The PDK used here is IHP SG13G2 with a modified .lib file: the timing, capacitance and power values were changed, while the .lef, .gds and wire RC files are unchanged. All results below are for the modified .lib, and differ from what the original PDK gives.

`src/rtl/grf_hazard_scoreboard_pkg.sv`:
```
// Shared widths, encodings and stage-record types for the GRF hazard scoreboard.
// Also holds the per-operand stall and forward-select helpers used by the top.
package grf_hazard_scoreboard_pkg;

    localparam int TUSE_W   = 2;
    localparam int TNEW_W   = 2;
    localparam int MD_CNT_W = 4;

    typedef logic [TUSE_W-1:0] tuse_t;
    typedef logic [TNEW_W-1:0] tnew_t;
    typedef logic [4:0]        reg_t;

    localparam tuse_t TUSE_NONE = 2'd3;

    localparam logic [1:0] FWD_D_GRF  = 2'd0;
    localparam logic [1:0] FWD_D_E    = 2'd1;
    localparam logic [1:0] FWD_D_M    = 2'd2;
    localparam logic [1:0] FWD_E_PIPE = 2'd0;
    localparam logic [1:0] FWD_E_M    = 2'd1;
    localparam logic [1:0] FWD_E_W    = 2'd2;

    typedef struct packed {
        logic  valid;
        reg_t  wa;
        tnew_t tnew;
    } dst_rec_t;

    typedef struct packed {
        dst_rec_t dst;
        reg_t     rs;
        reg_t     rt;
    } e_rec_t;

    // Live match: a valid record writing a non-zero register equal to x.
    function automatic logic rec_hit(dst_rec_t r, reg_t x);
        return r.valid && (r.wa != 5'd0) && (r.wa == x);
    endfunction

    function automatic tnew_t tnew_dec(tnew_t t);
        return (t == '0) ? '0 : t - tnew_t'(1);
    endfunction

    function automatic logic opnd_stall(reg_t x, tuse_t tuse, dst_rec_t e, dst_rec_t m);
        if (tuse == TUSE_NONE || x == 5'd0) return 1'b0;
        if (rec_hit(e, x)) return e.tnew > tuse;
        if (rec_hit(m, x)) return m.tnew > tuse;
        return 1'b0;
    endfunction

    // The younger record decides; a not-yet-ready younger producer masks older ones.
    function automatic logic [1:0] fwd_d_sel(reg_t x, dst_rec_t e, dst_rec_t m);
        if (rec_hit(e, x)) return (e.tnew == '0) ? FWD_D_E : FWD_D_GRF;
        if (rec_hit(m, x)) return (m.tnew == '0) ? FWD_D_M : FWD_D_GRF;
        return FWD_D_GRF;
    endfunction

    function automatic logic [1:0] fwd_e_sel(reg_t x, dst_rec_t m, dst_rec_t w);
        if (x == 5'd0) return FWD_E_PIPE;
        if (rec_hit(m, x) && m.tnew == '0) return FWD_E_M;
        if (rec_hit(w, x) && w.tnew == '0) return FWD_E_W;
        return FWD_E_PIPE;
    endfunction

endpackage

```
`src/rtl/grf_hazard_scoreboard_md_busy_counter.sv`:
```
// Busy window for the multi-cycle mult/div unit; a new start restarts the count.
module grf_hazard_scoreboard_md_busy_counter
    import grf_hazard_scoreboard_pkg::*;
#(
    parameter int unsigned MULT_CYCLES = 5,
    parameter int unsigned DIV_CYCLES  = 10
) (
    input  logic clk,
    input  logic reset,
    input  logic start,
    input  logic is_div,
    output logic busy
);

    logic [MD_CNT_W-1:0] cnt_q;

    always_ff @(posedge clk) begin
        if (reset) begin
            cnt_q <= '0;
        end else if (start) begin
            cnt_q <= is_div ? MD_CNT_W'(DIV_CYCLES) : MD_CNT_W'(MULT_CYCLES);
        end else if (cnt_q != '0) begin
            cnt_q <= cnt_q - MD_CNT_W'(1);
        end
    end

    assign busy = !reset && (start || (cnt_q != '0));

endmodule

```
`src/rtl/grf_hazard_scoreboard.sv`:
```
// Hazard controller for the D/E/M/W pipeline: tracks in-flight writers, raises stall
// and selects operand forwarding for D and E. W->D is left to the GRF write-through.
module grf_hazard_scoreboard
    import grf_hazard_scoreboard_pkg::*;
#(
    parameter int unsigned MULT_CYCLES = 5,
    parameter int unsigned DIV_CYCLES  = 10
) (
    input  logic       clk,
    input  logic       reset,
    input  logic [4:0] d_rs,
    input  logic [4:0] d_rt,
    input  logic [1:0] d_tuse_rs,
    input  logic [1:0] d_tuse_rt,
    input  logic [4:0] d_wa,
    input  logic       d_regwrite,
    input  logic [1:0] d_tnew,
    input  logic       d_md_use,
    input  logic       e_md_start,
    input  logic       e_md_is_div,
    output logic       stall,
    output logic [1:0] fwd_d_rs_sel,
    output logic [1:0] fwd_d_rt_sel,
    output logic [1:0] fwd_e_rs_sel,
    output logic [1:0] fwd_e_rt_sel,
    output logic       md_busy
);

    e_rec_t   e_q;
    dst_rec_t m_q;
    dst_rec_t w_q;
    logic     rs_stall;
    logic     rt_stall;
    logic     md_stall;
    logic     stall_int;

    grf_hazard_scoreboard_md_busy_counter #(
        .MULT_CYCLES (MULT_CYCLES),
        .DIV_CYCLES  (DIV_CYCLES)
    ) u_md_busy_counter (
        .clk    (clk),
        .reset  (reset),
        .start  (e_md_start),
        .is_div (e_md_is_div),
        .busy   (md_busy)
    );

    always_comb begin
        rs_stall  = opnd_stall(d_rs, d_tuse_rs, e_q.dst, m_q);
        rt_stall  = opnd_stall(d_rt, d_tuse_rt, e_q.dst, m_q);
        md_stall  = d_md_use && md_busy;
        stall_int = rs_stall || rt_stall || md_stall;
    end

    assign stall        = !reset && stall_int;
    assign fwd_d_rs_sel = reset ? FWD_D_GRF  : fwd_d_sel(d_rs, e_q.dst, m_q);
    assign fwd_d_rt_sel = reset ? FWD_D_GRF  : fwd_d_sel(d_rt, e_q.dst, m_q);
    assign fwd_e_rs_sel = reset ? FWD_E_PIPE : fwd_e_sel(e_q.rs, m_q, w_q);
    assign fwd_e_rt_sel = reset ? FWD_E_PIPE : fwd_e_sel(e_q.rt, m_q, w_q);

    // E/M/W keep draining under stall; only the D->E hand-off turns into a bubble.
    always_ff @(posedge clk) begin
        if (reset) begin
            e_q <= '0;
            m_q <= '0;
            w_q <= '0;
        end else begin
            w_q <= m_q;
            m_q <= '{valid: e_q.dst.valid, wa: e_q.dst.wa, tnew: tnew_dec(e_q.dst.tnew)};
            if (stall_int) begin
                e_q <= '0;
            end else begin
                e_q <= '{dst: '{valid: d_regwrite, wa: d_wa, tnew: d_tnew},
                         rs: d_rs, rt: d_rt};
            end
        end
    end

endmodule

```
`config.mk`:
```
export PLATFORM = ihp-sg13g2
export DESIGN_NAME = grf_hazard_scoreboard
export DESIGN_NICKNAME = d
export VERILOG_FILES = /design/src/rtl/grf_hazard_scoreboard_pkg.sv /design/src/rtl/grf_hazard_scoreboard_md_busy_counter.sv /design/src/rtl/grf_hazard_scoreboard.sv
export SDC_FILE = /design/constraint.sdc
export NUM_CORES = 1
export LEC_CHECK = 0
export BUFFER_PORTS_ARGS = -buffer_cell sg13g2_buf_2
export CAP_MARGIN = 20
export CORE_MARGIN = 20
export CORE_UTILIZATION = 58
export DETAILED_ROUTE_END_ITERATION = 12
export GPL_TIMING_DRIVEN = 0
export LIB_FILES = /design/modified/sg13g2_stdcell_typ_1p20V_25C.lib
export PLACE_DENSITY = 0.83
export SYNTH_ARGS = -nofsm -noshare
export SYNTH_HDL_FRONTEND = slang
export SYNTH_SLANG_ARGS = --single-unit
export TNS_END_PERCENT = 5
```
`constraint.sdc`:
```
create_clock -name clk -period 1.6 [get_ports clk]
set_clock_uncertainty 0.05 [all_clocks]
set_input_delay 0.16 -clock clk [delete_from_list [all_inputs] [get_ports clk]]
set_output_delay 0.16 -clock clk [all_outputs]
set_load 0.02 [all_outputs]
```
`ihp-sg13g2_excerpts/config.mk`:
```
# Excerpt of ihp-sg13g2/config.mk
# The design's config.mk overrides what is set with ?=.
export DONT_USE_CELLS += \
sg13g2_lgcp_1 \
sg13g2_sighold \
sg13g2_slgcp_1 \
sg13g2_dfrbp_2
export IO_PLACER_V ?= Metal2
export IO_PLACER_H ?= Metal3
export MIN_ROUTING_LAYER    ?= Metal2
export MAX_ROUTING_LAYER    ?= Metal5
```
`ihp-sg13g2_excerpts/tech.lef`:
```
# Excerpt of ihp-sg13g2/lef/sg13g2_tech.lef
LAYER Metal2
  TYPE ROUTING ;
  DIRECTION VERTICAL ;
  PITCH 0.48 ;
  WIDTH 0.20 ;
END Metal2
LAYER Metal3
  TYPE ROUTING ;
  DIRECTION HORIZONTAL ;
  PITCH 0.42 ;
  WIDTH 0.20 ;
END Metal3
LAYER Metal4
  TYPE ROUTING ;
  DIRECTION VERTICAL ;
  PITCH 0.48 ;
  WIDTH 0.20 ;
END Metal4
LAYER Metal5
  TYPE ROUTING ;
  DIRECTION HORIZONTAL ;
  PITCH 0.42 ;
  WIDTH 0.20 ;
END Metal5
# Excerpt of ihp-sg13g2/lef/sg13g2_stdcell.lef
SITE CoreSite
  CLASS CORE ;
  SIZE 0.48 BY 3.78 ;
END CoreSite
```
`ihp-sg13g2_excerpts/setRC.tcl`:
```
# Excerpt of ihp-sg13g2/setRC.tcl
# kohm/um and pF/um, for estimates until the routed wires are extracted.
set_layer_rc -layer Metal2 -resistance 2.53519E-03 -capacitance 1.69121E-04
set_layer_rc -layer Metal3 -resistance 1.54329E-03 -capacitance 1.82832E-04
set_layer_rc -layer Metal4 -resistance 6.31424E-04 -capacitance 1.66454E-04
set_layer_rc -layer Metal5 -resistance 6.84051E-04 -capacitance 8.57431E-05
set_wire_rc -signal -resistance 2.07259E-03 -capacitance 1.73072E-04
set_wire_rc -clock -resistance 2.48603E-03 -capacitance 1.44812E-04
```
`ihp-sg13g2_excerpts/modified/cells.lib`:
```
/* modified .lib: these are not the original PDK's values */
/* An excerpt, not the whole library; the values are the modified ones that the flow read. It holds,
   for a selection of cell families, the type with the most total area after synthesis (run 1). It
   also covers part of the worst setup path after synthesis (run 1). Delay tables are given for some
   arcs of that path, cut to the rows and columns near its slews and loads. Where several tables fit
   an arc's edges, the slowest sets its delay; tables that set no delay on this path are left out.
   Further tables are examples, with their first few index points only. Other cells, attributes and
   tables are omitted. */
/* /design/modified/sg13g2_stdcell_typ_1p20V_25C.lib (modified) */
library (sg13g2_stdcell_typ_1p20V_25C) {
  delay_model : table_lookup;
  capacitive_load_unit (1,pf);
  leakage_power_unit : "1pW";
  time_unit : "1ns";
  voltage_unit : "1V";
  nom_voltage : 1.2;
  power_lut_template (POWER_7x7ds1) {
    variable_1 : input_transition_time;
    variable_2 : total_output_net_capacitance;
  }
  lu_table_template (TIMING_DELAY_7x7ds1) {
    variable_1 : input_net_transition;
    variable_2 : total_output_net_capacitance;
  }
  power_lut_template (passive_POWER_7x1ds1) {
    variable_1 : input_transition_time;
  }
  cell (sg13g2_a21oi_1) {
    area : 9.072;
    cell_leakage_power : 159.123;
    pin (Y) {
      direction : "output";
      function : "!((A1*A2)+B1)";
      max_capacitance : 0.3;
    }
    pin (A1) {
      direction : "input";
      capacitance : 0.00382768;
    }
    pin (A2) {
      direction : "input";
      capacitance : 0.00387285;
    }
    pin (B1) {
      direction : "input";
      capacitance : 0.00365543;
    }
  }
  cell (sg13g2_a221oi_1) {
    area : 14.5152;
    pin (Y) {
      direction : "output";
      function : "!((A1*A2)+(B1*B2)+C1)";
      max_capacitance : 0.3;
      timing () {
        related_pin : "B2";
        timing_sense : negative_unate;
        timing_type : combinational;
        when : "(A1 * !A2 * B1 * !C1)";
        cell_fall (TIMING_DELAY_7x7ds1) {
          index_1 ("0.0186, 0.0966");
          index_2 ("0.001, 0.0234");
          values ( \
            "0.0429026, 0.124319", \
            "0.0688058, 0.156623" \
          );
        }
      }
    }
    pin (A1) {
      direction : "input";
      capacitance : 0.00376752;
    }
    pin (A2) {
      direction : "input";
      capacitance : 0.00381314;
    }
    pin (B1) {
      direction : "input";
      capacitance : 0.00371415;
    }
    pin (B2) {
      direction : "input";
      capacitance : 0.00383615;
    }
    pin (C1) {
      direction : "input";
      capacitance : 0.00362699;
    }
  }
  cell (sg13g2_and4_1) {
    area : 14.5152;
    cell_leakage_power : 145.833;
    pin (X) {
      direction : "output";
      function : "(A*B*C*D)";
      max_capacitance : 0.3;
      timing () {
        related_pin : "C";
        timing_sense : positive_unate;
        timing_type : combinational;
        cell_rise (TIMING_DELAY_7x7ds1) {
          index_1 ("0.0186, 0.0966");
          index_2 ("0.001, 0.0234, 0.039");
          values ( \
            "0.0976874, 0.157602, 0.190089", \
            "0.118069, 0.178192, 0.210908" \
          );
        }
      }
      internal_power () {
        related_pin : "D";
        rise_power (POWER_7x7ds1) {
          index_1 ("0.0186, 0.0966");
          index_2 ("0.001, 0.0234, 0.039");
          values ( \
            "0.00764757, 0.00782756, 0.00785604", \
            "0.00749889, 0.00772519, 0.00774705" \
          );
        }
      }
    }
    pin (A) {
      direction : "input";
      capacitance : 0.00234607;
    }
    pin (B) {
      direction : "input";
      capacitance : 0.00247083;
    }
    pin (C) {
      direction : "input";
      capacitance : 0.00246628;
    }
    pin (D) {
      direction : "input";
      capacitance : 0.00247416;
    }
  }
  cell (sg13g2_buf_2) {
    area : 9.072;
    pin (X) {
      direction : "output";
      function : "A";
      max_capacitance : 0.6;
      timing () {
        related_pin : "A";
        timing_sense : positive_unate;
        timing_type : combinational;
        cell_fall (TIMING_DELAY_7x7ds1) {
          index_1 ("0.0186, 0.0966");
          index_2 ("0.001, 0.0468");
          values ( \
            "0.0323553, 0.064961", \
            "0.0515842, 0.084879" \
          );
        }
      }
    }
    pin (A) {
      direction : "input";
      capacitance : 0.00301215;
    }
  }
  cell (sg13g2_buf_8) {
    area : 23.5872;
    cell_leakage_power : 1281.48;
    pin (X) {
      direction : "output";
      function : "A";
      max_capacitance : 2.4;
      timing () {
        related_pin : "A";
        timing_sense : positive_unate;
        timing_type : combinational;
        cell_fall (TIMING_DELAY_7x7ds1) {
          index_1 ("0.0186, 0.0966");
          index_2 ("0.001, 0.1872");
          values ( \
            "0.0334116, 0.0681495", \
            "0.0531049, 0.088484" \
          );
        }
      }
    }
    pin (A) {
      direction : "input";
      capacitance : 0.00985065;
    }
  }
  cell (sg13g2_dfrbpq_1) {
    area : 48.9888;
    cell_leakage_power : 495.201;
    pin (Q) {
      direction : "output";
      function : "IQ";
      max_capacitance : 0.3;
      timing () {
        related_pin : "CLK";
        timing_sense : non_unate;
        timing_type : rising_edge;
        cell_rise (TIMING_DELAY_7x7ds1) {
          index_1 ("0.0186, 0.0966, 0.174");
          index_2 ("0.001, 0.0234, 0.039");
          values ( \
            "0.0937872, 0.132934, 0.158923", \
            "0.11633, 0.155821, 0.18188", \
            "0.131731, 0.17115, 0.197203" \
          );
        }
      }
    }
    pin (CLK) {
      direction : "input";
      capacitance : 0.00271429;
      internal_power () {
        rise_power (passive_POWER_7x1ds1) {
          index_1 ("0.0186, 0.0966, 0.174");
          values ( \
            "0.00695948, 0.00671611, 0.00673275" \
          );
        }
      }
    }
    pin (D) {
      direction : "input";
      capacitance : 0.00139123;
    }
    pin (RESET_B) {
      direction : "input";
      capacitance : 0.00498493;
    }
    ff (IQ,IQN) {
      clear : "RESET_B'";
      clocked_on : "CLK";
      next_state : "D";
    }
  }
  cell (sg13g2_inv_1) {
    area : 5.4432;
    cell_leakage_power : 107.735;
    pin (Y) {
      direction : "output";
      function : "!(A)";
      max_capacitance : 0.3;
      timing () {
        related_pin : "A";
        timing_sense : negative_unate;
        timing_type : combinational;
        cell_rise (TIMING_DELAY_7x7ds1) {
          index_1 ("0.0186, 0.0966, 0.174");
          index_2 ("0.001, 0.0234, 0.039");
          values ( \
            "0.0129558, 0.053485, 0.0807263", \
            "0.025095, 0.0802488, 0.108575", \
            "0.0311594, 0.101449, 0.133079" \
          );
        }
      }
    }
    pin (A) {
      direction : "input";
      capacitance : 0.00344094;
    }
  }
  cell (sg13g2_nand3_1) {
    area : 9.072;
    cell_leakage_power : 121.187;
    pin (Y) {
      direction : "output";
      function : "!(A*B*C)";
      max_capacitance : 0.3;
      timing () {
        related_pin : "A";
        timing_sense : negative_unate;
        timing_type : combinational;
        cell_rise (TIMING_DELAY_7x7ds1) {
          index_1 ("0.0186, 0.0966, 0.174");
          index_2 ("0.001, 0.0234, 0.039");
          values ( \
            "0.0197263, 0.0688281, 0.102122", \
            "0.0379565, 0.101923, 0.136288", \
            "0.0470027, 0.128223, 0.166547" \
          );
        }
      }
    }
    pin (A) {
      direction : "input";
      capacitance : 0.0037725;
    }
    pin (B) {
      direction : "input";
      capacitance : 0.00394243;
    }
    pin (C) {
      direction : "input";
      capacitance : 0.00390271;
    }
  }
  cell (sg13g2_nor2b_1) {
    area : 9.072;
    cell_leakage_power : 125.048;
    pin (Y) {
      direction : "output";
      function : "!(A+!B_N)";
      max_capacitance : 0.3;
    }
    pin (A) {
      direction : "input";
      capacitance : 0.00312812;
    }
    pin (B_N) {
      direction : "input";
      capacitance : 0.00242455;
    }
  }
  cell (sg13g2_nor3_1) {
    area : 9.072;
    pin (Y) {
      direction : "output";
      function : "!(A+B+C)";
      max_capacitance : 0.3;
      timing () {
        related_pin : "A";
        timing_sense : negative_unate;
        timing_type : combinational;
        cell_rise (TIMING_DELAY_7x7ds1) {
          index_1 ("0.0186, 0.0966");
          index_2 ("0.001, 0.0234, 0.039");
          values ( \
            "0.043757, 0.157093, 0.234921", \
            "0.0583338, 0.172701, 0.250773" \
          );
        }
      }
    }
    pin (A) {
      direction : "input";
      capacitance : 0.00322175;
    }
    pin (B) {
      direction : "input";
      capacitance : 0.00323382;
    }
    pin (C) {
      direction : "input";
      capacitance : 0.00310167;
    }
  }
  cell (sg13g2_o21ai_1) {
    area : 9.072;
    cell_leakage_power : 241.882;
    pin (Y) {
      direction : "output";
      function : "!((A1+A2)*B1)";
      max_capacitance : 0.3;
      timing () {
        related_pin : "A1";
        timing_sense : negative_unate;
        timing_type : combinational;
        cell_rise (TIMING_DELAY_7x7ds1) {
          index_1 ("0.0186, 0.0966");
          index_2 ("0.001, 0.0234");
          values ( \
            "0.0427786, 0.143121", \
            "0.0610229, 0.16386" \
          );
        }
      }
    }
    pin (A1) {
      direction : "input";
      capacitance : 0.00357384;
    }
    pin (A2) {
      direction : "input";
      capacitance : 0.00354104;
    }
    pin (B1) {
      direction : "input";
      capacitance : 0.00340221;
    }
  }
  cell (sg13g2_tiehi) {
    area : 7.2576;
    cell_leakage_power : 58.0661;
    pin (L_HI) {
      direction : "output";
      function : "1";
    }
  }
  cell (sg13g2_xnor2_1) {
    area : 14.5152;
    cell_leakage_power : 296.046;
    pin (Y) {
      direction : "output";
      function : "!(A^B)";
      max_capacitance : 0.3;
      internal_power () {
        related_pin : "B";
        rise_power (POWER_7x7ds1) {
          index_1 ("0.0186, 0.0966");
          index_2 ("0.001, 0.0234, 0.039");
          values ( \
            "0.00509098, 0.00506982, 0.00495432", \
            "0.00487518, 0.00497608, 0.00495156" \
          );
        }
      }
    }
    pin (A) {
      direction : "input";
      capacitance : 0.00730833;
    }
    pin (B) {
      direction : "input";
      capacitance : 0.0066148;
    }
  }
  cell (sg13g2_xor2_1) {
    area : 14.5152;
    pin (X) {
      direction : "output";
      function : "(A^B)";
      max_capacitance : 0.3;
      timing () {
        related_pin : "B";
        timing_sense : positive_unate;
        timing_type : combinational;
        when : "!A";
        cell_fall (TIMING_DELAY_7x7ds1) {
          index_1 ("0.0186, 0.0966, 0.174");
          index_2 ("0.001, 0.0234, 0.039");
          values ( \
            "0.0469594, 0.0822881, 0.102699", \
            "0.0650632, 0.10123, 0.121815", \
            "0.0773911, 0.114468, 0.135299" \
          );
        }
      }
    }
    pin (A) {
      direction : "input";
      capacitance : 0.00746885;
    }
    pin (B) {
      direction : "input";
      capacitance : 0.00667629;
    }
  }
}
```
Results with the modified .lib:
# Yosys cells after proc, flatten, opt, wreduce, memory -nomap -nowiden
# Cells that the tools add are included.
# Widths: inputs -> output; s select.
dict set report op_classes {
  add_sub_neg 2
  order_cmp 4
  eq_ne 10
  mux 67
  reduce_logical 38
}
# cell count
set ops {}
lappend ops {{$mux 2} 25}
lappend ops {{$eq 5x5->1} 8}
lappend ops {{$mux 1} 39}
lappend ops {{$logic_not 5->1} 4}
lappend ops {{$logic_and 1x1->1} 18}
lappend ops {{$reduce_bool 5->1} 3}
lappend ops {{$mux 4} 3}
lappend ops {{$gt 2x2->1} 4}
lappend ops {{$logic_not 2->1} 3}
lappend ops {{$logic_or 1x1->1} 5}
lappend ops {{$eq 2x2->1 const B} 2}
lappend ops {{$reduce_bool 4->1} 1}
lappend ops {{$reduce_or 2->1} 2}
lappend ops {{$sub 4x1->4 const B} 1}
lappend ops {{$reduce_bool 2->1} 1}
lappend ops {{$sub 2x1->2 const B} 1}
lappend ops {{$logic_not 1->1} 1}
dict set report word_totals {
  register_bits 38
  in_bits 27
}

# Longest topological paths before layout
# Gate-level depths: netlist (run 1).
dict set report logic_depth {
  word_depth 13
  mapped_depth 8
  ltp_nobuf 5
}

# Cells and area by module
# From an unflattened synthesis (run 1), not the netlist that was laid out.
dict set report unflattened {
  hier_cells 201
  hier_area_um2 3697.7
}
# mod instances cells_per_inst area_each_um2 seq_area_each_um2
set modules_own_cells {}
lappend modules_own_cells {grf_hazard_scoreboard 1 181 3338.5 1665.6}
lappend modules_own_cells {grf_hazard_scoreboard_md_busy_counter 1 20 359.3 196.0}

# Worst setup path before layout (run 1)
# OpenSTA, ideal clock, no wires.
dict set report synth_path {
  kind {input port to output port}
  startpoint {input port d_rs[0]}
  endpoint {output port stall}
  arrival_ns 0.713
  t_required_ns 1.390
  path_slack_ns 0.677
  stages 7
  n_path_buf 2
  cell_sequence {xor2_1 nor3_1 and4_1 a221oi_1 buf_2 buf_8 a21oi_1}
}
dict set report synth_via {
  elab_chain_cells 11
  elab_cells_between_ends 20
  cone_classes {eq/ne: 2; mux: 11; reduce/logical: 7}
}
# element line_no
set synth_lines {}
lappend synth_lines {{from (decl)} grf_hazard_scoreboard.sv:11} ;# input logic [4:0] d_rs,
lappend synth_lines {{$eq 5x5->1} grf_hazard_scoreboard_pkg.sv:36} ;# return r.valid && (r.wa != 5'd0) && (r.wa == x);
lappend synth_lines {{$logic_and 1x1->1} grf_hazard_scoreboard_pkg.sv:36}
lappend synth_lines {{$mux 1 (2 in a row)} grf_hazard_scoreboard_pkg.sv:46} ;# if (rec_hit(m, x)) return m.tnew > tuse;
lappend synth_lines {{$mux 1} grf_hazard_scoreboard_pkg.sv:45} ;# if (rec_hit(e, x)) return e.tnew > tuse;
lappend synth_lines {{$mux 1} grf_hazard_scoreboard_pkg.sv:47} ;# return 1'b0;
lappend synth_lines {{$mux 1} grf_hazard_scoreboard_pkg.sv:46}
lappend synth_lines {{$mux 1 *} grf_hazard_scoreboard_pkg.sv:45}
lappend synth_lines {{$logic_or 1x1->1 * (2 in a row)} grf_hazard_scoreboard.sv:52} ;# stall_int = rs_stall || rt_stall || md_stall;
lappend synth_lines {{$logic_and 1x1->1 *} grf_hazard_scoreboard.sv:55} ;# assign stall = !reset && stall_int;
lappend synth_lines {{to (decl)} grf_hazard_scoreboard.sv:21} ;# output logic stall,
# Mark *: on every way between the ends. The rest lies on a longest branch, timed or not. The select of a mux whose other input is x is not followed.

# Final worst setup path (run 1)
dict set report layout_path {
  startpoint {register e_q[16] (netlist bit)}
  endpoint {output port stall}
}
dict set report layout_via {
  elab_chain_cells 11
  elab_cells_between_ends 23
  cone_classes {eq/ne: 2; mux: 14; reduce/logical: 7}
}
# element line_no
set layout_lines {}
lappend layout_lines {{from (decl)} grf_hazard_scoreboard.sv:29} ;# e_rec_t e_q;
lappend layout_lines {{from (signal assigned)} grf_hazard_scoreboard.sv:73} ;# e_q <= '{dst: '{valid: d_regwrite, wa: d_wa, tnew: d_tnew},
lappend layout_lines {{$reduce_bool 5->1} grf_hazard_scoreboard_pkg.sv:36}
lappend layout_lines {{$logic_and 1x1->1 (2 in a row)} grf_hazard_scoreboard_pkg.sv:36}
lappend layout_lines {{$mux 1} grf_hazard_scoreboard_pkg.sv:45}
lappend layout_lines {{$mux 1} grf_hazard_scoreboard_pkg.sv:46}
lappend layout_lines {{$mux 1} grf_hazard_scoreboard_pkg.sv:47}
lappend layout_lines {{$mux 1} grf_hazard_scoreboard_pkg.sv:46}
lappend layout_lines {{$mux 1} grf_hazard_scoreboard_pkg.sv:45}
lappend layout_lines {{$logic_or 1x1->1 * (2 in a row)} grf_hazard_scoreboard.sv:52}
lappend layout_lines {{$logic_and 1x1->1 *} grf_hazard_scoreboard.sv:55}
# Marked as above.

# Cells and area after synthesis (run 1), for the excerpt's cell types
# cell_type count area_um2
set synth_cell_usage {}
lappend synth_cell_usage {dfrbpq_1 38 1861.6}
lappend synth_cell_usage {xnor2_1 23 333.8}
lappend synth_cell_usage {and4_1 22 319.3}
lappend synth_cell_usage {xor2_1 18 261.3}
lappend synth_cell_usage {nor2b_1 19 172.4}
lappend synth_cell_usage {a21oi_1 8 72.6}
lappend synth_cell_usage {nand3_1 8 72.6}
lappend synth_cell_usage {nor3_1 6 54.4}
lappend synth_cell_usage {buf_8 2 47.2}
lappend synth_cell_usage {buf_2 5 45.4}
lappend synth_cell_usage {inv_1 7 38.1}
lappend synth_cell_usage {a221oi_1 2 29.0}
lappend synth_cell_usage {o21ai_1 2 18.1}
lappend synth_cell_usage {tiehi 1 7.3}
lappend synth_cell_usage {{other types (13)} 46 446.3}
lappend synth_cell_usage {total 207 3779.3}

# Slew, load and delay along the worst setup path after synthesis (run 1)
# OpenSTA, ideal clock, no wires.
dict set report synth_path_start {
  kind {input port to output port}
  input_arrival_ns 0.1600
}
# cell_type arc edges input_slew_ns load_pF arc_delay_ns
set synth_path_arcs {}
lappend synth_path_arcs {xor2_1 {B -> X} {fall -> fall} 0.0000 0.0033 0.0462}
lappend synth_path_arcs {nor3_1 {A -> Y} {fall -> rise} 0.0259 0.0066 0.0736}
lappend synth_path_arcs {and4_1 {C -> X} {rise -> rise} 0.0694 0.0071 0.1272}
lappend synth_path_arcs {a221oi_1 {B2 -> Y} {rise -> fall} 0.0392 0.0030 0.0570}
lappend synth_path_arcs {buf_2 {A -> X} {fall -> fall} 0.0650 0.0315 0.0658}
lappend synth_path_arcs {buf_8 {A -> X} {fall -> fall} 0.0321 0.0256 0.0414}
lappend synth_path_arcs {a21oi_1 {A2 -> Y} {fall -> rise} 0.0136 0.0200 0.1414}
dict set report synth_path_end {
  arrival_ns 0.7126
  t_required_ns 1.3900
  path_slack_ns 0.6774
}

Results with the modified .lib:
==> results of run 1 <==
## kinds of logic (layout without fill, tap and decap cells)
| group | Yosys count | count (layout) |
|---|---|---|
| AO/OA/AOI/OAI | 15 | 15 |
| other | 1 | 38 |
| flip-flops | 38 | 38 |
| XOR/XNOR | 41 | 41 |
| AND/OR/NAND/NOR | 91 | 91 |
| buffers and inverters | 21 | 75 |
## power by group through the flow
stage | Clock (mW) | Sequential, mW | Combinational (mW)
2_1_floorplan | 0 | 0.873 | 0.115
3_3_place_gp | 0 | 0.879 | 0.165
3_5_place_dp | 0 | 0.880 | 0.173
4_1_cts | 0.416 | 0.875 | 0.174
5_1_grt | 0.463 | 0.878 | 0.197
6_report | 0.402 | 0.875 | 0.176
## metal layers
metal / GRT usage, % / share of wire (%) / vias to the layer above
Metal3: 10.5 / 42 / 22
Metal1: - / - / 896
Metal4: 0 / 1.1 / 0
Metal2: 18.1 / 57 / 706
Metal5: 0 / 0 / -
## path summary, 6_finish.rpt
path,start,endpoint,depth (start not counted)
setup / recovery,e_q[16]$_SDFF_PP0_,stall,10
hold / removal,d_tnew[0],e_q[10]$_SDFF_PP0_,2
setup reg to reg,e_q[16]$_SDFF_PP0_,e_q[15]$_SDFF_PP0_,9
hold reg to reg,e_q[17]$_SDFF_PP0_,m_q[7]$_SDFF_PP0_,1
## state kept, by name (all words and copies together) (netlist names)
| register | count |
|---|---|
| w_q | 8 |
| e_q | 18 |
| m_q | 8 |
| u_md_busy_counter.cnt_q | 4 |
## layout make-up
| type | count | area share, % |
|---|---|---|
| Clock buffer | 11 | 3.25 |
| Timing Repair Buffer | 43 | 8.21 |
| Inverter | 7 | 0.833 |
| Tie cell | 38 | 6.03 |
| Sequential cell | 38 | 40.7 |
| Buffer | 14 | 3.29 |
| Multi-Input combinational cell | 147 | 37.7 |
## through the flow
step,utilization [%],area (um2)
after floorplan,-,4050
after global placement,72.0,4370
after detailed placement,73.0,4420
after CTS,75.4,4570
after global routing,75.4,4570
final,75.4,4570
## placed cells by master (no fill, tap or decap), types with 4 or more instances in the layout
cell type / synthesis / layout
nor3_1: 6 / 6
a21oi_1: 8 / 8
nand2_1: 5 / 5
nand4_1: 4 / 4
nor4_1: 10 / 10
xor2_1: 18 / 18
buf_4: 1 / 10
tiehi: 1 / 38
xnor2_1: 23 / 23
nand2b_1: 6 / 6
inv_1: 7 / 7
nand3_1: 8 / 8
buf_1: 6 / 14
dfrbpq_1: 38 / 38
nor2b_1: 19 / 19
and4_1: 22 / 22
buf_2: 5 / 42
nor2_1: 7 / 7
## worst max-delay path, cell delays in order, from the launching register on
cell and delay [ps]:
dfrbpq_1 130, xor2_1 70, nor3_1 100, nand4_1 150, a22oi_1 100, buf_4 60, buf_1 100, buf_8 50
buf_1 70, a21oi_1 60, buf_2 50
==> key figures, run 1 <==
STA
  – Slew @ Worst Pin: 275 ps
  – Period Utilization, post-route: 79.1%
  – Fin Hold WS: 94.0 ps
  – Fmax: 790 MHz
  – Max-fanout violation count: 0
  – Crit path time final: 1270 ps
  – Slew Limit Fails: 0
  – TNS Setup: 0 ps
  – RSZ-0062 raised after global routing: no
  – Fin worst setup slack: 334 ps
  – Setup violators final: 0
  – Final hold vios: 0
  – Relative slew slack: around 89%

Routing
  – Routed Antenna Nets: 0
  – WL Metal2: 3.85 mm
  – Drc violations: 0
  – WL per Instance: 22.7 um
  – WL Metal3: 2.83 mm
  – Drt total wl: 6.75 mm
  – WL Metal4: 72 um
  – Initial detailed-routing violation count: 61
  – Drt first pass iters: 4
  – Vias: 1624
  – DR vias/cell: 5.45

Synth
  – Register area share after synthesis: 49.3%
  – Synth top area share: 49.3%
  – Synthesized cell area: 0.00378 mm2
  – Ys flop type: dfrbpq_1
  – Mux cell area share after synthesis: 0%
  – Synth cell types: 27
  – Synth warnings: 1
  – Simple logic cell fraction of the synthesized area: 25.7%
  – Commonest cells in the netlist: dfrbpq_1, xnor2_1, and4_1
  – Syn Inst Count: 207
  – Ranking of synthesized cells by area: dfrbpq_1, xnor2_1, and4_1
  – Synth Register Bits: 38
  – Leading area contributor after synthesis: dfrbpq_1
  – Main combinational cell family by area after synthesis: simple AND/OR/NAND/NOR gates
  – Syn Area/Cell: 18.3 um2
  – XOR/XNOR share of the synthesized area: 15.7%
  – Most common cell in the netlist: dfrbpq_1
  – Post-synthesis compound-gate area fraction: between 4 and 5%

Clocking
  – CTS root buf: buf_4
  – TritonCTS clock tree: built
  – Worst skew pair latency: 110 ps
  – CTS Buffer Depth: 2
  – Htree depth: 3
  – CTS sink cnt: 38
  – CTS buffer count: 9
  – Clock slew at reported path FFs: 20 ps
  – Post-CTS Setup Inserts: 0
  – Post_cts resized: 0
  – CTS Hold Buffers Added: 0

Setup path
  – CP endpoint kind: primary output
  – WP data required: about 1400 ps
  – Reg2reg setup slack: 530 ps
  – Startpoint types: flop
  – CP Class: flop to primary output
  – Crit-path max FO: 8
  – Arrival @ worst endpoint: 1060 ps

Final layout
  – N_diodes: 0
  – FILL cells: roughly 280
  – Area of the multi-input gates: 0.00172 mm2
  – Fraction of layout cells with a size suffix above 1: 19.1%
  – Seq. cell area: ~0.0019 mm2
  – Layout Cells excl Fill: 298
  – Area grow syn2layout: 21.0%
  – Nets: around 330

Floorplanning
  – Die area: 0.0146 mm2
  – Std cell rows: 20
  – TAP cells: 0
  – Initial Util: about 62%
  – Core area: approximately 0.0061 mm2
  – Die height: 121 um
  – DIE WIDTH: about 120 um
  – Io pins: 37

GRT
  – Vias in the first global route: between 1500 and 2000
  – GRT overflow: 0
  – First-pass GRT wire length: 10.6 mm
  – Gr usage total: ~6.9%
  – Pin count of the biggest net entering global routing: 9
  – Initial antenna violation count: 0

Pwr
  – Logic pwr share: 12.1%
  – P_sw: 345 uW
  – VDD IR max: 2.09 mV
  – Reg power frac: 60.2%
  – Clock power share: between 20% and 30%
  – Final total power: 1.45 mW
  – Power per Cell Area: around 320 mW/mm2
  – Leakage power: ~130 nW
  – Switching Share: 23.8%
  – Internal Power: approximately 1.1 mW

Flow run
  – Max_cap viols: 0

Placement
  – Final RePlAce weighted congestion: 0.519
  – Placed insts: 287
  – Placement Setup Slack: roughly 400 ps
  – Port bufs: 35
  – Hpwl dp: 5.43 mm

Run status
  – Status: complete, no violations

Worst hold path
  – Hold Path Class: primary input to flop
No activity file was read; power rests on OpenSTA's default activity.
==> run 2: changes to the inputs <==
ABC_AREA = 1   (was not set)
CORE_UTILIZATION = 57   (was 58)
PLACE_DENSITY = 0.81   (was 0.83)
clock period = 1.3 ns   (was 1.6 ns; I/O delays follow)
Results with the modified .lib:
==> key figures, run 2 <==
Run status
  – Status: complete, no violations

Routing
  – Drt total wl: 7.03 mm (+4.2%)
  – Routed Antenna Nets: 0 (unchanged)
  – Vias: 1787 (+10%)
  – WL per Instance: 20.2 um (-11%)
  – Initial detailed-routing violation count: 106 (+74%)
  – WL Metal3: 2.84 mm (+0.46%)
  – Drt first pass iters: 4 (unchanged)
  – DR vias/cell: 5.12 (-6.0%)
  – WL Metal2: 4.02 mm (+4.5%)
  – Top Layer Used: Metal4
  – Drc violations: 0 (unchanged)
  – WL Metal4: 169 um (+130%)

Setup path
  – CP endpoint kind: primary output
  – Arrival @ worst endpoint: 910 ps (-150 ps)
  – Reg2reg setup slack: 280 ps (-250 ps)
  – Worst path top cell family by delay: simple AND/OR/NAND/NOR gates
  – Worst path max stage delay: 170 ps (+20 ps)
  – Crit-path max FO: 8 (unchanged)
  – CP cell instances: inv_1, nand2_1, nor2b_1, nor2_1, nand3_1, nor3_1, nor2_1, nand2_2, buf_1, nor2b_1, buf_2
  – WP data required: 1120 ps (-270 ps)
  – Buffers and inverters on the worst path: 3 (-2)
  – CP Class: flop to primary output
  – Slowest CP cell: dfrbpq_1
  – Startpoint types: flop

Synth
  – Ys flop type: dfrbpq_1
  – Synthesized cell area: 0.00403 mm2 (+6.5%)
  – Most common cell in the netlist: inv_1
  – Syn Area/Cell: 15.5 um2 (-15%)
  – Syn Inst Count: 260 (+26%)
  – Synth Register Bits: 38 (unchanged)
  – Ranking of synthesized cells by area: dfrbpq_1, xor2_1, nor3_1
  – Leading area contributor after synthesis: dfrbpq_1
  – Register area share after synthesis: 46.2% (-3.0 points)
  – Synth warnings: 1 (unchanged)
  – Commonest cells in the netlist: inv_1, dfrbpq_1, nor3_1
  – Synth top area share: 46.2% (-3.0 points)
  – Synth cell types: 25 (-7.4%)

Final layout
  – Most frequent cells in the layout: inv_1, buf_2, dfrbpq_1, tiehi, nor3_1
  – Commonest non-fill, non-tap cell in the layout: inv_1
  – Area of the multi-input gates: 0.00175 mm2 (+1.8%)
  – Seq. cell area: 0.00186 mm2 (unchanged)
  – Fin area: 0.00480 mm2 (+5.1%)
  – Number of flip-flops in the largest register: 18 (unchanged)
  – N_diodes: 0 (unchanged)
  – FILL cells: 321 (+17%)
  – Nets: 376 (+16%)
  – Fraction of layout cells with a size suffix above 1: 20.3% (+1.2 points)
  – Largest Register: e_q
  – Area grow syn2layout: 19.3%
  – Fin util: 72.5% (-3.0 points)
  – Regs by FF count: e_q: 18 flops, m_q: 8 flops, w_q: 8 flops
  – Layout Cells excl Fill: 349 (+17%)

Placement
  – Port bufs: 35 (unchanged)
  – Post-DP Area: 0.00466 mm2 (+5.3%)
  – Final RePlAce weighted congestion: 0.501 (-3.4%)
  – Placed insts: 338 (+18%)
  – Hpwl dp: 5.65 mm (+4.1%)

Pwr
  – Leakage power: 155 nW (+16%)
  – P_sw: 456 uW (+32%)
  – Power per Cell Area: 381 mW/mm2 (+20%)
  – VDD IR max: 5.67 mV (+170%)
  – Internal Power: 1.37 mW (+24%)
  – Reg power frac: 59.1% (-1.1 points)
  – Switching Share: 24.9% (+1.2 points)
  – Logic pwr share: 13.7% (+1.6 points)
  – Clock power share: 27.2% (-0.5 points)

Floorplanning
  – Die height: 124 um (+2.8%)
  – DIE WIDTH: 124 um (+2.8%)
  – Io pins: 37 (unchanged)
  – Std cell rows: 21 (+5.0%)
  – Initial Util: 60.7% (-1.6 points)
  – Die area: 0.0154 mm2 (+5.6%)
  – Core area: 0.00663 mm2 (+9.4%)
  – TAP cells: 0 (unchanged)

STA
  – Setup violators final: 0 (unchanged)
  – TNS Setup: 0 ps (unchanged)
  – Period Utilization, post-route: 84.0%
  – Crit path time final: 1090 ps
  – RSZ-0062 raised after global routing: no
  – Max-fanout violation count: 0 (unchanged)
  – Slew @ Worst Pin: 149 ps (-126 ps)
  – Slew Limit Fails: 0 (unchanged)
  – Fmax: 915 MHz
  – Relative slew slack: 94.1% (+5.0 points)
  – Final hold vios: 0 (unchanged)

Clocking
  – Htree depth: 3 (unchanged)
  – CTS root buf: buf_4
  – Post-CTS Setup Inserts: 0 (unchanged)
  – TritonCTS clock tree: built
  – Worst skew pair latency: 110 ps (about the same)
  – Clock slew at reported path FFs: 20 ps (about the same)
  – CTS Hold Buffers Added: 0 (unchanged)
  – CTS sink cnt: 38 (unchanged)
  – CTS Buffer Depth: 2 (unchanged)
  – CTS buffer count: 9 (unchanged)
  – Post_cts resized: 0 (unchanged)

GRT
  – Vias in the first global route: 1826 (+6.5%)
  – Pin count of the biggest net entering global routing: 9 (unchanged)
  – GRT overflow: 0 (unchanged)
  – Gr usage total: 6.59% (-0.34 points)
  – First-pass GRT wire length: 11.2 mm (+5.4%)
  – Initial antenna violation count: 0 (unchanged)

Flow run
  – Max_cap viols: 0 (unchanged)

Worst hold path
  – Hold Path Class: primary input to flop
[run 2: kinds of logic after synthesis]
kind of cell / synth area share, %
flip-flops: 46.2
AND/OR/NAND/NOR: 28.7
AO/OA/AOI/OAI: 2.57
XOR/XNOR: 12.3
buffers and inverters: 10.0
other: 0.180
[run 2: tightest hold or removal path, stage by stage]
cell    delay, ps
buf_2          30
inv_1          20
nor3_1         20
[run 2: power groups by stage]
stage / clock [mW] / combinational (mW) / sequential [mW]
detailed placement: 0 / 0.247 / 1.09
CTS: 0.518 / 0.248 / 1.08
global placement: 0 / 0.236 / 1.09
global route: 0.557 / 0.280 / 1.09
finish: 0.498 / 0.250 / 1.08
floorplan: 0 / 0.171 / 1.08
[run 2: final cells by class]
class | instances | area share, %
Inverter | 47 | 5.32
Timing Repair Buffer | 41 | 7.52
Clock buffer | 11 | 3.10
Buffer | 8 | 3.10
Tie cell | 38 | 5.74
Sequential cell | 38 | 38.7
Multi-Input combinational cell | 166 | 36.5
[run 2: per-layer routing]
metal	track usage (%)	vias to the layer above
Metal1	-	995
Metal2	18.1	767
Metal3	9.37	25
Metal4	0	0
Metal5	0	-
[run 2: final timing paths]
check	cells past startpoint	startpoint	endpoint
max	11	m_q[2]$_SDFF_PP0_	stall
min	3	d_regwrite	e_q[17]$_SDFF_PP0_
max reg2reg	12	m_q[2]$_SDFF_PP0_	e_q[5]$_SDFF_PP0_
min reg2reg	2	m_q[7]$_SDFF_PP0_	w_q[7]$_SDFF_PP0_
[run 2: stage by stage]
stage	setup WS, ps	hold WS [ps]	total power [mW]
floorplan	511	93.8	1.25
global placement	371	98.6	1.32
detailed placement	276	103	1.33
CTS	191	44.9	1.85
global route	115	40.7	1.92
finish	208	50.5	1.83
==> run 3: changes to the inputs <==
clock period = 1.04 ns   (was 1.3 ns; I/O delays follow)
Results with the modified .lib:
==> key figures, run 3 (synthesis gave the netlist of run 2 again) <==
STA
  – Slew @ Worst Pin: 148 ps (-0.726 ps)
  – Max-fanout violation count: 0 (unchanged)
  – Setup violators final: 0 (unchanged)
  – TNS Setup: 0 ps (unchanged)
  – Relative slew slack: 94.1% (about the same)
  – Period Utilization, post-route: 93.3%
  – Crit path time final: 971 ps
  – RSZ-0062 raised after global routing: no
  – Fmax: ~1000 MHz
  – Slew Limit Fails: 0 (unchanged)
  – Final hold vios: 0 (unchanged)

Final layout
  – Seq. cell area: 0.00187 mm2 (+0.29%)
  – Nets: 378 (+0.53%)
  – FILL cells: 315 (-1.9%)
  – Fraction of layout cells with a size suffix above 1: 21.9% (+1.6 points)
  – Number of flip-flops in the largest register: 18 (unchanged)
  – Layout Cells excl Fill: 351 (+0.57%)
  – Commonest non-fill, non-tap cell in the layout: inv_1
  – Regs by FF count: e_q: 18 flops, m_q: 8 flops, w_q: 8 flops
  – Largest Register: e_q
  – Most frequent cells in the layout: inv_1, buf_2, tiehi
  – Fin area: 0.00483 mm2 (+0.57%)
  – Area of the multi-input gates: 0.00176 mm2 (+0.21%)
  – Area grow syn2layout: 20.0%
  – N_diodes: 0 (unchanged)

Routing
  – WL per Instance: 20.2 um (+0.39%)
  – Vias: 1796 (+0.50%)
  – Routed Antenna Nets: 0 (unchanged)
  – Drt first pass iters: 4 (unchanged)
  – DR vias/cell: 5.12 (about the same)
  – Drt total wl: 7.10 mm (+0.97%)
  – Initial detailed-routing violation count: 126 (+19%)
  – Drc violations: 0 (unchanged)

Placement
  – Post-DP Area: 0.00466 mm2 (unchanged)
  – Placed insts: 338 (unchanged)
  – Port bufs: 35 (unchanged)
  – Final RePlAce weighted congestion: 0.501 (unchanged)
  – Hpwl dp: 5.65 mm (unchanged)

Setup path
  – Startpoint types: flop
  – Worst path max stage delay: 130 ps (-40 ps)
  – WP data required: 890 ps (-230 ps)
  – CP endpoint kind: primary output
  – CP Class: flop to primary output
  – Slowest CP cell: dfrbpq_1
  – Crit-path max FO: 8 (unchanged)
  – Reg2reg setup slack: 100 ps (-180 ps)
  – Buffers and inverters on the worst path: 2 (-1)
  – Worst path top cell family by delay: simple AND/OR/NAND/NOR gates
  – Arrival @ worst endpoint: 820 ps (-90 ps)
  – CP cell instances: xor2_1, nor3_1, nand2_1, nor2_2, nor3_1, nor2_1, nand2_2, buf_2, nor2b_1, buf_2

Clocking
  – Worst skew pair latency: 110 ps (about the same)
  – CTS root buf: buf_4
  – Clock slew at reported path FFs: 20 ps (about the same)
  – CTS buffer count: 9 (unchanged)
  – CTS Buffer Depth: 2 (unchanged)
  – CTS sink cnt: 38 (unchanged)
  – CTS Hold Buffers Added: 0 (unchanged)
  – Htree depth: 3 (unchanged)
  – TritonCTS clock tree: built

Floorplanning
  – Core area: 0.00663 mm2 (unchanged)
  – Die area: 0.0154 mm2 (unchanged)
  – Std cell rows: 21 (unchanged)
  – DIE WIDTH: 124 um (unchanged)
  – TAP cells: 0 (unchanged)
  – Io pins: 37 (unchanged)
  – Die height: 124 um (unchanged)
  – Initial Util: 60.7% (unchanged)

GRT
  – Initial antenna violation count: 0 (unchanged)
  – Vias in the first global route: 1826 (unchanged)
  – Pin count of the biggest net entering global routing: 9 (unchanged)
  – GRT overflow: 0 (unchanged)
  – Gr usage total: 6.59% (unchanged)
  – First-pass GRT wire length: 11.2 mm (unchanged)

Flow run
  – Max_cap viols: 0 (unchanged)

Pwr
  – Leakage power: 155 nW (-0.42%)
  – VDD IR max: 7.55 mV (+33%)
  – Power per Cell Area: 474 mW/mm2 (+24%)

Run status
  – Status: complete, no violations

Worst hold path
  – Hold Path Class: primary input to flop
==> run 3: cell count changes in the layout (fill, tap and decap cells not counted) <==
cell / change
buf_2: +2
dfrbpq_1: -3
dfrbpq_2: +3
nor2_1: -1
nor2_2: +1
==> run 3: per-stage QoR <==
stage                     util, %  worst slack [ps]  hold WS (ps)  power [mW]
after floorplan                 -               277          93.8        1.56
after global placement       69.6               137          98.6        1.65
after detailed placement     70.2              16.1           103        1.67
after CTS                    72.6              37.1          18.9        2.31
after global routing         72.9             0.426          14.7        2.41
final                        72.9              69.2          25.0        2.29
==> run 3: layer usage <==
metal | up-vias | global-route usage, % | routed length, um
Metal1 | 998 | - | -
Metal2 | 775 | 18.1 | 4120
Metal3 | 23 | 9.37 | 2850
Metal4 | 0 | 0 | 132
Metal5 | - | 0 | 0
==> run 3: path summary, 6_finish.rpt <==
path,cells past startpoint,endpoint,startpoint
worst max register to register,11,e_q[5]$_SDFF_PP0_,e_q[12]$_SDFF_PP0_
worst min-delay path,3,e_q[17]$_SDFF_PP0_,d_regwrite
worst max-delay path,10,stall,e_q[12]$_SDFF_PP0_
worst min register to register,1,m_q[0]$_SDFF_PP0_,e_q[10]$_SDFF_PP0_
==> run 3: worst reg2reg max path, delay by kind of cell, from the launching register on <==
| family | cells | stage delay (ps) |
|---|---|---|
| flip-flops | 1 | 130 |
| AND/OR/NAND/NOR | 7 | 410 |
| XOR/XNOR | 1 | 60 |
| buffers and inverters | 3 | 210 |
==> run 3: area by class of cell <==
| type | count | area share (%) |
|---|---|---|
| Inverter | 47 | 5.29 |
| Buffer | 8 | 3.08 |
| Clock buffer | 11 | 3.08 |
| Timing Repair Buffer | 43 | 7.85 |
| Multi-Input combinational cell | 166 | 36.4 |
| Sequential cell | 38 | 38.6 |
| Tie cell | 38 | 5.71 |
==> run 3: repair_timing <==
item / 4_1_cts / 5_1_grt
setup buffers: 0 / 2
endpoints found under the setup margin: 1 / 1
resized for setup: 4 / 1
cloned: 0 / 0
pin swaps: 1 / 1
==> run 3: report_power, final <==
part           internal [mW]  total [mW]  switching [mW]
Combinational          0.116       0.316           0.200
Clock                  0.298       0.619           0.320
Sequential              1.30        1.35          0.0491
Total                   1.72        2.29           0.570
